<file path="config.mk">
export PLATFORM = asap7
export DESIGN_NAME = unishift_burst
export DESIGN_NICKNAME = d
export VERILOG_FILES = /design/src/rtl/unishift_burst.sv
export SDC_FILE = /design/constraint.sdc
export NUM_CORES = 1
export LEC_CHECK = 0
export BUFFER_PORTS_ARGS = -buffer_cell BUFx4_ASAP7_75t_R
export CORE_UTILIZATION = 55
export CORNER = WC
export CTS_CLUSTER_SIZE = 16
export DETAILED_ROUTE_END_ITERATION = 8
export GPL_TIMING_DRIVEN = 0
export PLACE_DENSITY = 0.91
export SYNTH_ARGS = -nofsm -noshare
export SYNTH_HDL_FRONTEND = slang
export SYNTH_SLANG_ARGS = --single-unit
</file>
<file path="constraint.sdc">
# times in ps, capacitances in fF
create_clock -name clk -period 585 [get_ports clk]
set_input_delay 117 -clock clk [delete_from_list [all_inputs] [get_ports clk]]
set_output_delay 117 -clock clk [all_outputs]
set_load 5 [all_outputs]
</file>
<file path="src/rtl/unishift_burst.sv">
// Universal WIDTH-bit shift register with a counted burst-shift engine (busy/done handshake).
// Optional parity output enabled by defining UNISHIFT_PARITY_EN.
module unishift_burst #(
    parameter int unsigned WIDTH = 8,
    parameter int unsigned CNT_W = 4
) (
    input  logic             clk,
    input  logic             rst_n,
    input  logic             en,
    input  logic [2:0]       mode,
    input  logic             start,
    input  logic [CNT_W-1:0] count,
    input  logic [WIDTH-1:0] par_in,
    input  logic             sin_r,
    input  logic             sin_l,
    output logic [WIDTH-1:0] q,
`ifdef UNISHIFT_PARITY_EN
    output logic             parity,
`endif
    output logic             sout_r,
    output logic             sout_l,
    output logic             busy,
    output logic             done
);

    localparam logic [2:0] M_HOLD = 3'b000;
    localparam logic [2:0] M_SHR  = 3'b001;
    localparam logic [2:0] M_SHL  = 3'b010;
    localparam logic [2:0] M_LOAD = 3'b011;
    localparam logic [2:0] M_ROR  = 3'b100;
    localparam logic [2:0] M_ROL  = 3'b101;
    localparam logic [2:0] M_ASR  = 3'b110;
    localparam logic [2:0] M_CLR  = 3'b111;

    typedef enum logic [1:0] {
        S_IDLE  = 2'd0,
        S_BURST = 2'd1,
        S_DONE  = 2'd2
    } state_t;

    state_t             state_q, state_d;
    logic [WIDTH-1:0]   q_q, q_d;
    logic               sout_r_q, sout_r_d;
    logic               sout_l_q, sout_l_d;
    logic               busy_q, busy_d;
    logic               done_q, done_d;
    logic [CNT_W-1:0]   cnt_q, cnt_d;
    logic [2:0]         mode_r_q, mode_r_d;
    logic               shift_class_c;
    logic               burst_start_c;
    logic               do_op_c;
    logic [2:0]         op_mode_c;

    assign shift_class_c = (mode == M_SHR) || (mode == M_SHL) || (mode == M_ROR) ||
                           (mode == M_ROL) || (mode == M_ASR);
    assign burst_start_c = (state_q == S_IDLE) && en && start && shift_class_c &&
                           (count != CNT_W'(0));

    // State register
    always_ff @(posedge clk) begin
        if (!rst_n) begin
            state_q <= S_IDLE;
        end else begin
            state_q <= state_d;
        end
    end

    // Next-state logic
    always_comb begin
        state_d = state_q;
        case (state_q)
            S_IDLE:  if (burst_start_c) state_d = S_BURST;
            S_BURST: if (en && (cnt_q == CNT_W'(1))) state_d = S_DONE;
            S_DONE:  state_d = S_IDLE;
            default: state_d = S_IDLE;
        endcase
    end

    // Datapath and handshake next values
    always_comb begin
        q_d       = q_q;
        sout_r_d  = sout_r_q;
        sout_l_d  = sout_l_q;
        cnt_d     = cnt_q;
        mode_r_d  = mode_r_q;
        do_op_c   = 1'b0;
        op_mode_c = mode;

        case (state_q)
            S_IDLE: begin
                if (burst_start_c) begin
                    cnt_d    = count;
                    mode_r_d = mode;
                end else if (en) begin
                    do_op_c = 1'b1;
                end
            end
            S_BURST: begin
                op_mode_c = mode_r_q;
                if (en) begin
                    do_op_c = 1'b1;
                    cnt_d   = cnt_q - CNT_W'(1);
                end
            end
            default: ;
        endcase

        if (do_op_c) begin
            case (op_mode_c)
                M_SHR: begin
                    q_d      = {sin_r, q_q[WIDTH-1:1]};
                    sout_r_d = q_q[0];
                end
                M_SHL: begin
                    q_d      = {q_q[WIDTH-2:0], sin_l};
                    sout_l_d = q_q[WIDTH-1];
                end
                M_LOAD: q_d = par_in;
                M_ROR: begin
                    q_d      = {q_q[0], q_q[WIDTH-1:1]};
                    sout_r_d = q_q[0];
                end
                M_ROL: begin
                    q_d      = {q_q[WIDTH-2:0], q_q[WIDTH-1]};
                    sout_l_d = q_q[WIDTH-1];
                end
                M_ASR: begin
                    q_d      = {q_q[WIDTH-1], q_q[WIDTH-1:1]};
                    sout_r_d = q_q[0];
                end
                M_CLR:  q_d = '0;
                M_HOLD: ;
                default: ;
            endcase
        end

        busy_d = (state_d != S_IDLE);
        done_d = (state_q == S_BURST) && (state_d == S_DONE);
    end

    always_ff @(posedge clk) begin
        if (!rst_n) begin
            q_q      <= '0;
            sout_r_q <= 1'b0;
            sout_l_q <= 1'b0;
            busy_q   <= 1'b0;
            done_q   <= 1'b0;
            cnt_q    <= '0;
            mode_r_q <= M_HOLD;
        end else begin
            q_q      <= q_d;
            sout_r_q <= sout_r_d;
            sout_l_q <= sout_l_d;
            busy_q   <= busy_d;
            done_q   <= done_d;
            cnt_q    <= cnt_d;
            mode_r_q <= mode_r_d;
        end
    end

`ifdef UNISHIFT_PARITY_EN
    logic parity_q;

    // Parity tracks q on the same edge
    always_ff @(posedge clk) begin
        if (!rst_n) begin
            parity_q <= 1'b0;
        end else begin
            parity_q <= ^q_d;
        end
    end

    assign parity = parity_q;
`endif

    assign q      = q_q;
    assign sout_r = sout_r_q;
    assign sout_l = sout_l_q;
    assign busy   = busy_q;
    assign done   = done_q;

endmodule

</file>
==> results of run 1 <==
[metal layers]
metal	share of wire, %	GRT usage (%)	wire length [µm]
M2	35	18.0	152
M3	51	17.9	222
M4	11	2.29	49
M5	3.2	3.12	14
M6	0	0	0
M7	0	0	0
[registers in the layout (all words and copies together), names as in the netlist]
register  cells
done          1
cnt_q         4
q             8
sout_l        1
state_q       1
busy          1
sout_r        1
mode_r_q      3
[metrics by stage]
| step | area, µm² | utilization, % | hold slack (ps) | std cells |
|---|---|---|---|---|
| floorplan | 20.8 | - | 128 | 176 |
| global placement | 25.3 | 69.9 | 134 | 252 |
| detailed placement | 25.3 | 69.9 | 136 | 252 |
| CTS | 25.7 | 70.8 | 117 | 256 |
| global route | 25.7 | 70.8 | 113 | 256 |
| finish | 25.7 | 70.8 | 119 | 256 |
[logic make-up after synthesis]
group	after synthesis
flip-flops	20
AND/OR/NAND/NOR	50
buffers and inverters	46
AO/OA/AOI/OAI	60
[final cells by class]
| type | instances | share of cell area (%) |
|---|---|---|
| plain buffers | 23 | 9.49 |
| inverters | 23 | 4.09 |
| well taps | 44 | 5.00 |
| clock buffers | 4 | 1.31 |
| flip-flops and latches | 20 | 22.7 |
| multi-input cells | 110 | 44.7 |
| repair buffers | 32 | 12.7 |
[where the power goes]
part | leakage, nW | switching [mW] | internal [mW]
combinational | 301 | 0.0163 | 0.0195
sequential | 53.6 | 0.00205 | 0.0354
clock | 4.71 | 0.00994 | 0.00655
total | 360 | 0.0283 | 0.0615
[cell usage in the layout (no fill, tap or decap), drive strengths merged]
| master | instances |
|---|---|
| AND2 | 9 |
| AND3 | 7 |
| AND4 | 5 |
| AND5 | 1 |
| AO21 | 19 |
| AO22 | 1 |
| AO221 | 1 |
| AO222 | 6 |
| AO32 | 6 |
| AOI21 | 4 |
| AOI211 | 1 |
| BUF | 59 |
| DFFHQN | 20 |
| INV | 23 |
| NAND2 | 16 |
| NOR2 | 4 |
| OA21 | 3 |
| OA211 | 17 |
| OAI21 | 2 |
| OR2 | 4 |
| OR3 | 2 |
| OR4 | 2 |
[critical path, delay by kind of cell, from the launching register on]
| family | cells | cell delay, ps |
|---|---|---|
| AO/OA/AOI/OAI | 5 | 274 |
| flip-flops | 1 | 115 |
| buffers and inverters | 3 | 87 |
[how the worst min path moves through the flow]
stage	from	end	slack, ps
after floorplan	cnt_q[3]	done	128
after CTS	en	done	117
after global routing	en	done	113
after detailed placement	cnt_q[3]	done	136
after global placement	cnt_q[3]	done	134
final	en	done	119
==> results by group, run 1 <==
Setup path
  – CP max stage cell: DFFHQNx1
  – Worst reg2reg startpoint: state_q[0]
  – R2R Setup Slk: 112 ps
  – Crit Path Category: reg2reg
  – Crit path required time: 659 ps
  – WP data arrival: 547 ps
  – CP startpoint: state_q[0]
  – Crit Path Max Fanout: 10
  – Critical Path Sink Type: flop
  – Crit path to: q[1]
  – R2R cell count: 8
  – CP Cell Sequence: INVx2, BUFx6f, AO21x1, OA211x2, AO21x2, AO222x2, OA211x2, BUFx6f
  – Slowest cell delay on critical path: between 100 and 150 ps
  – Reg-to-reg critical path endpoint: q[1]
  – Worst Setup Start Kind: flop

CTS
  – CTS sink count: 20
  – CTS Buf Count: 3
  – Resize count post-CTS: 0
  – Reg clk slew, reported paths: approximately 54 ps
  – Clk Latency, worst-skew pair: slightly below 70 ps
  – CTS tree: built
  – Setup bufs post-CTS: 0
  – Clock root buffer: BUFx2
  – H-Tree Level Count: 1
  – CTS Buffer Depth: 2
  – Hold_buf cts: 0

Synth
  – XOR/XNOR Fraction of Synth Area: 0%
  – Share of the synthesized area in the top cell type: 28.1%
  – Most frequent cell after synthesis: INVx1
  – Compound-Gate Fraction of Synth Area: between 30% and 40%
  – Post-synthesis sequential area ratio: between 20% and 30%
  – Seq cells post-synth: 20
  – Async S/R FF share, synth: 0%
  – Mean post-synth cell area: about 0.12 µm²
  – Commonest cells in the netlist: INVx1 (21), DFFHQNx1 (20), AO21x1 (18)
  – Yosys warnings: 1
  – Dominant cell type by area after synthesis: DFFHQNx1
  – Post-synthesis net count: 197
  – Primary FF master, synth: DFFHQNx1
  – Netlist Area Pre-Place: around 21 µm²
  – Post-synthesis instance total: roughly 180
  – Main area contributors after synthesis: DFFHQNx1 (28%), OA211x2 (9.5%), AO21x1 (7.6%), NAND2x1 (6.7%), BUFx6f (6.3%)
  – Main combinational cell family by area after synthesis: compound AO/OA/AOI/OAI gates
  – Post-synthesis adder-cell area fraction: 0%
  – Simple-gate share of the synthesized area: 22.1%
  – Synth unique cells: 28

Run status
  – Outcome: finished clean

Worst hold path
  – Hold path depth: 3
  – Hold Crit Class: in2reg

Timing
  – Final worst clock skew: between 5 and 6 ps
  – Tcrit/Tclk final: ~81%
  – TNS Setup: 0 ps
  – RSZ-0062 raised after global routing: no
  – Final-report hold violation count: 0
  – Fin crit period: 473 ps
  – Fmax achieved: 2110 MHz
  – Worst slew pin tran: 94.5 ps
  – Slew headroom: between 70 and 80%
  – Final setup violating endpoints: 0
  – Final worst-path setup slack: approximately 110 ps
  – Slew Viols, Final: 0

GRT
  – Pin count of the biggest net entering global routing: 12
  – Global-route wire length before repair: between 700 and 800 µm
  – Total gr overflow: 0
  – Tot GR Track Use: between 8 and 9%
  – Vias in the first global route: about 1600

Routing
  – WL final: between 400 and 500 µm
  – Final ANT Viol Nets: 0
  – # DRC: 0
  – DR vias/cell: 6.81
  – Wire per inst: ~1.7 µm
  – Via Count: ~1700
  – Detailed Route Iter0 Violations: 25
  – DRT Pass-1 Iters: 3

Die
  – Row Count: 22
  – Die Height: a little over 8 µm
  – IO Pins: 33
  – Core Box Area: around 36 µm²
  – Die Wd: roughly 8 µm
  – Die area: roughly 66 µm²
  – Effective utilization at floorplan: between 50 and 60%

Cells and area
  – Area of the multi-input gates: between 10 and 15 µm²
  – Area Overhead vs Synth: 23.5%
  – Fillers: roughly 200
  – Nets: 234
  – Register area: 5.83 µm²
  – ANT cells: 0
  – Share of cells above drive strength 1: 50.5%

Power and ir drop
  – Tot Pwr: 0.0901 mW
  – VDD IR max: 1.41 mV
  – Pleak: around 360 nW
  – PwrDens: 3510 nW/µm²

Place
  – IO buf count: 32
  – Final GP Congestion: between 0.5 and 0.6
  – Post-DP HPWL: about 350 µm
  – Place WS: 68.1 ps

Job
  – Max_cap viols: 0
(Power assumes the default switching activity.)
==> inputs of run 2 (changes only) <==
==> constraint.sdc (replaced) <==
# times in ps, capacitances in fF
create_clock -name clk -period 475 [get_ports clk]
set_input_delay 95 -clock clk [delete_from_list [all_inputs] [get_ports clk]]
set_output_delay 95 -clock clk [all_outputs]
set_load 5 [all_outputs]
==> run 2 against run 1 <==
Net effect:
- sequential power up 23%
- fmax up 0.86%
- critical path type unchanged
- combinational power up 24%
- largest power group unchanged
- critical path depth unchanged
- flip-flop and latch count unchanged
- power up 24%
- worst setup slack worse by 110 ps
==> results by group, run 2 (same netlist as run 1, synthesis figures left out) <==
Timing
  – Tcrit/Tclk final: between 90% and 100%
  – Final setup violating endpoints: 0
  – Slew Viols, Final: 0
  – Fin crit period: between 400 and 500 ps
  – Slew headroom: between 70 and 80%
  – Final-report hold violation count: 0
  – Worst slew pin tran: ~94 ps
  – Fmax achieved: between 2000 and 2500 MHz
  – Final worst clock skew: between 5 and 6 ps

Job
  – Max_cap viols: 0

Cells and area
  – Fillers: 200
  – Nets: around 240
  – Area Overhead vs Synth: 24.2%
  – Max reg flops: 8
  – Area of the multi-input gates: between 10 and 15 µm²
  – Register area: 5.83 µm²
  – ANT cells: 0
  – Fin area: approximately 26 µm²
  – Commonest non-fill, non-tap cell in the layout: BUFx4
  – Commonest cells after routing, fill and taps aside: BUFx4 (32), INVx1 (21), DFFHQNx1 (20)
  – Share of cells above drive strength 1: about half
  – Post-layout util: between 70% and 80%

Place
  – Post-DP HPWL: 348 µm
  – Final GP Congestion: approximately 0.53
  – Placement Cell Area: between 20 and 30 µm²
  – IO buf count: 32

CTS
  – H-Tree Level Count: 1
  – Clk Latency, worst-skew pair: approximately 70 ps
  – Clock root buffer: BUFx2
  – Reg clk slew, reported paths: approximately 55 ps
  – CTS tree: built
  – Setup bufs post-CTS: 0
  – Resize count post-CTS: 0
  – CTS Buf Count: 3
  – CTS Buffer Depth: 2
  – CTS sink count: 20
  – Hold_buf cts: 0

Die
  – Die Wd: 8.15 µm
  – Effective utilization at floorplan: between 50 and 60%
  – Die area: between 60 and 70 µm²
  – Row Count: 22
  – Core Box Area: ~36 µm²
  – Die Height: roughly 8 µm
  – IO Pins: 33

Power and ir drop
  – Pleak: 362 nW
  – PwrDens: 4320 nW/µm²
  – VDD IR max: between 1.5 and 2 mV
  – Tot Pwr: roughly 0.11 mW

GRT
  – Tot GR Track Use: between 8 and 9%
  – Pin count of the biggest net entering global routing: 12
  – Vias in the first global route: 1632
  – Total gr overflow: 0
  – Global-route wire length before repair: between 700 and 800 µm

Setup path
  – Crit path required time: around 550 ps
  – Crit Path Max Fanout: 10
  – CP startpoint: state_q[0]
  – Worst Setup Start Kind: flop
  – Crit Path Category: reg2reg
  – Worst reg2reg startpoint: state_q[0]
  – Critical Path Sink Type: flop
  – WP data arrival: ~540 ps

Run status
  – Outcome: finished clean

Routing
  – Via Count: between 1500 and 2000
  – Wire per inst: about 1.7 µm
  – DR vias/cell: between 6 and 7
  – Final ANT Viol Nets: 0
  – # DRC: 0
  – Detailed Route Iter0 Violations: 45
  – DRT Pass-1 Iters: 4
  – WL final: roughly 440 µm

Worst hold path
  – HP Start: en
  – Hold Crit Class: in2reg
==> run 2: cell count changes in the layout (fill, tap and decap cells not counted) <==
cell,previous run,this run
BUFx2,16,18
==> run 2: final cells by class <==
type                            instances  area share [%]
Tap cell                               44            4.97
Inverter                               23            4.07
Sequential cell                        20            22.6
Timing Repair Buffer                   34            13.2
Buffer                                 23            9.44
Clock buffer                            4            1.30
Multi-Input combinational cell        110            44.4
==> run 2: where the power goes <==
| part | internal [mW] | switching, mW | total (mW) | leakage, nW |
|---|---|---|---|---|
| registers | 0.0436 | 0.00252 | 0.0462 | 53.6 |
| logic | 0.0243 | 0.0202 | 0.0448 | 304 |
| clock network | 0.00807 | 0.0123 | 0.0204 | 4.71 |
==> run 2: metal layers <==
metal  track usage (%)  vias to the layer above  routed length [µm]
M1                   -                      694                   -
M2                18.0                      928                 154
M3                17.9                      121                 224
M4                2.29                       15                  49
M5                3.12                        0                  14
M6                   0                        0                   0
M7                   0                        -                   0
==> run 2: worst paths after layout <==
check / cells after the start / to / slack (ps)
setup reg to reg: 8 / q[1] / 6
hold / removal: 3 / done / 97
hold reg to reg: 2 / done / 139
setup / recovery: 8 / q[1] / 6
==> run 2: per-stage QoR <==
stage | worst slack (ps) | hold slack, ps | setup TNS [ps] | std cells
floorplan | 27.4 | 122 | 0 | 176
global placement | -17.8 | 134 | -42.2 | 252
detailed placement | -19.9 | 136 | -48.4 | 252
CTS | 2.77 | 94.6 | 0 | 256
global route | -0.173 | 91.4 | -0.173 | 258
finish | 5.54 | 97.4 | 0 | 258
==> run 2: worst max-delay path, stage by stage, from the launching register on <==
cell and delay, ps:
DFFHQNx1 113, INVx2 24, BUFx6f 35, AO21x1 41
OA211x2 58, AO21x2 55, AO222x2 66, OA211x2 52
BUFx6f 27
==> inputs of run 3 (changes only) <==
--- a/config.mk
+++ b/config.mk
@@ -6,12 +6,14 @@
 export NUM_CORES = 1
 export LEC_CHECK = 0
 export BUFFER_PORTS_ARGS = -buffer_cell BUFx4_ASAP7_75t_R
+export CORE_MARGIN = 2
 export CORE_UTILIZATION = 55
 export CORNER = WC
 export CTS_CLUSTER_SIZE = 16
 export DETAILED_ROUTE_END_ITERATION = 8
 export GPL_TIMING_DRIVEN = 0
 export PLACE_DENSITY = 0.91
+export RECOVER_POWER = 50
 export SYNTH_ARGS = -nofsm -noshare
 export SYNTH_HDL_FRONTEND = slang
 export SYNTH_SLANG_ARGS = --single-unit
==> run 3 against run 2 <==
Net effect:
- worst hold slack got worse by 2.4 ps
- flip-flop and latch count did not move
- worst setup slack better by 4.9 ps
- clock power is 7% lower
- count of clock-buffer cells in the layout is 1 lower
- register-to-register slack improved by 5 ps
- clock skew increased by 2.0 ps
- fmax up 1.0%
- routed wire length increased by 4.1%
- largest cell class unchanged
==> results by group, run 3 (same netlist as run 1, synthesis figures left out) <==
CTS
  – Clk Latency, worst-skew pair: a little over 70 ps
  – H-Tree Level Count: 1
  – CTS tree: built
  – Clock root buffer: BUFx2
  – Resize count post-CTS: 0
  – CTS Buf Count: 3
  – Reg clk slew, reported paths: approximately 60 ps
  – CTS sink count: 20
  – CTS Buffer Depth: 2

Worst hold path
  – Hold path depth: 3
  – Hold Crit Class: in2reg

Power and ir drop
  – Tot Pwr: roughly 0.11 mW
  – Clk network pwr share: between 10% and 20%
  – Share of total power in combinational logic: 40.9%
  – PwrDens: ~4300 nW/µm²
  – VDD IR max: 1.36 mV
  – Register share of total power: a little over two fifths
  – Pleak: roughly 360 nW
  – Internal power: 0.0738 mW
  – Sw frac: approximately a third
  – P_sw: 0.0357 mW

Timing
  – Fin crit period: 465 ps
  – Slew headroom: a little under three quarters
  – Final setup violating endpoints: 0
  – Final-report hold violation count: 0
  – Final worst clock skew: between 7 and 8 ps
  – Final worst-path setup slack: 10.4 ps
  – RSZ-0062 raised after global routing: no
  – Worst slew pin tran: 91.8 ps
  – Tcrit/Tclk final: between 90% and 100%
  – Fmax achieved: ~2200 MHz
  – Slew Viols, Final: 0

Place
  – Final GP Congestion: just over 0.5
  – IO buf count: 32
  – Place WS: -18.7 ps
  – Placement Cell Area: 25.3 µm²
  – Post-DP HPWL: 364 µm
  – Placed Cells incl. Taps: about 250

Routing
  – Via Count: 1786
  – Final ANT Viol Nets: 0
  – Detailed Route Iter0 Violations: 39
  – # DRC: 0
  – DRT Pass-1 Iters: 3
  – WL final: ~460 µm
  – Wire per inst: 1.78 µm
  – DR vias/cell: a little under 7

Cells and area
  – Area Overhead vs Synth: 23.6%
  – Fin area: between 20 and 30 µm²
  – Max reg flops: 8
  – Share of cells above drive strength 1: 50.9%
  – Nets: ~240
  – ANT cells: 0
  – Commonest cells after routing, fill and taps aside: BUFx4 (32), INVx1 (21), DFFHQNx1 (20)
  – Commonest non-fill, non-tap cell in the layout: BUFx4
  – Cell Count, Final, Fillers Out: 258

Die
  – Effective utilization at floorplan: between 50% and 60%
  – IO Pins: 33
  – Die area: roughly 100 µm²
  – Row Count: 22
  – Die Wd: approximately 10 µm
  – Core Box Area: between 30 and 40 µm²
  – Die Height: between 10 and 15 µm

Setup path
  – Crit path required time: around 550 ps
  – WP data arrival: between 500 and 600 ps
  – Critical Path Sink Type: flop
  – Worst Setup Start Kind: flop
  – Crit Path Category: reg2reg
  – R2R cell count: 7
  – Crit Path Max Fanout: 8

GRT
  – Vias in the first global route: ~1600
  – GRT M4 Usage: 2.50%
  – Pin count of the biggest net entering global routing: 13
  – Tot GR Track Use: 5.55%
  – GR M3 Demand/Resource: between 10% and 20%
  – Total gr overflow: 0
  – M2 usage: a little under an eighth
  – Global route hottest layer: M3
  – Global-route wire length before repair: roughly 750 µm

Run status
  – Outcome: finished clean

Job
  – Max_cap viols: 0
## run 3: cell types whose count changed in the layout (fill, tap and decap cells not counted), sizes merged
cell  previous run  this run
BUF             61        60
INV             23        24
## run 3: metal layers
layer  routed length [µm]  vias to the layer above  part of all wire [%]
M5                     22                        0                   4.8
M3                    221                      130                    48
M2                    168                      939                    37
M6                      0                        0                     0
M7                      0                        -                     0
M1                      -                      694                     -
M4                     47                       23                    10
## run 3: worst max-delay path: stages, from the launching register on
cell	delay, ps
DFFHQNx1	106
BUFx3	43
OR3x1	55
OA211x2	62
AO21x2	54
AO222x2	67
OA211x2	52
BUFx6f	27
## run 3: area by class of cell
cell class / count / area (µm²)
inverters: 23 / 1.05
repair buffers: 34 / 3.43
well taps: 44 / 1.28
clock buffers: 3 / 0.219
fillers: 195 / 10.2
clock inverters: 1 / 0.0729
plain buffers: 23 / 2.33
multi-input cells: 110 / 11.5
flip-flops and latches: 20 / 5.83
## run 3: power groups by stage
stage	Combinational (mW)	Clock, mW	Sequential (mW)
after global placement	0.0436	0	0.0477
after CTS	0.0446	0.0191	0.0461
after floorplan	0.0337	0	0.0475
after detailed placement	0.0441	0	0.0478
after global routing	0.0466	0.0205	0.0463
final	0.0449	0.0189	0.0461
## run 3: path summary, 6_finish.rpt
check             slack (ps)        from  endpoint
setup / recovery          10  state_q[0]      q[1]
hold / removal            95          en      done
setup reg to reg          10  state_q[0]      q[1]
hold reg to reg          136    cnt_q[2]      done
## run 3: through the flow
stage	TNS, ps	util [%]	hold WS, ps
6_report	0	71.5	95.0
5_1_grt	0	71.5	91.4
4_1_cts	0	71.6	93.4
3_5_place_dp	-41.6	70.5	135
2_1_floorplan	0	-	122
3_3_place_gp	-32.5	70.5	133
## run 3: repair_timing
| item | CTS | global route |
|---|---|---|
| gates cloned | 0 | 0 |
| hold buffers | 0 | 0 |
| setup buffers | 1 | 1 |
| setup endpoints to repair | 3 | 2 |
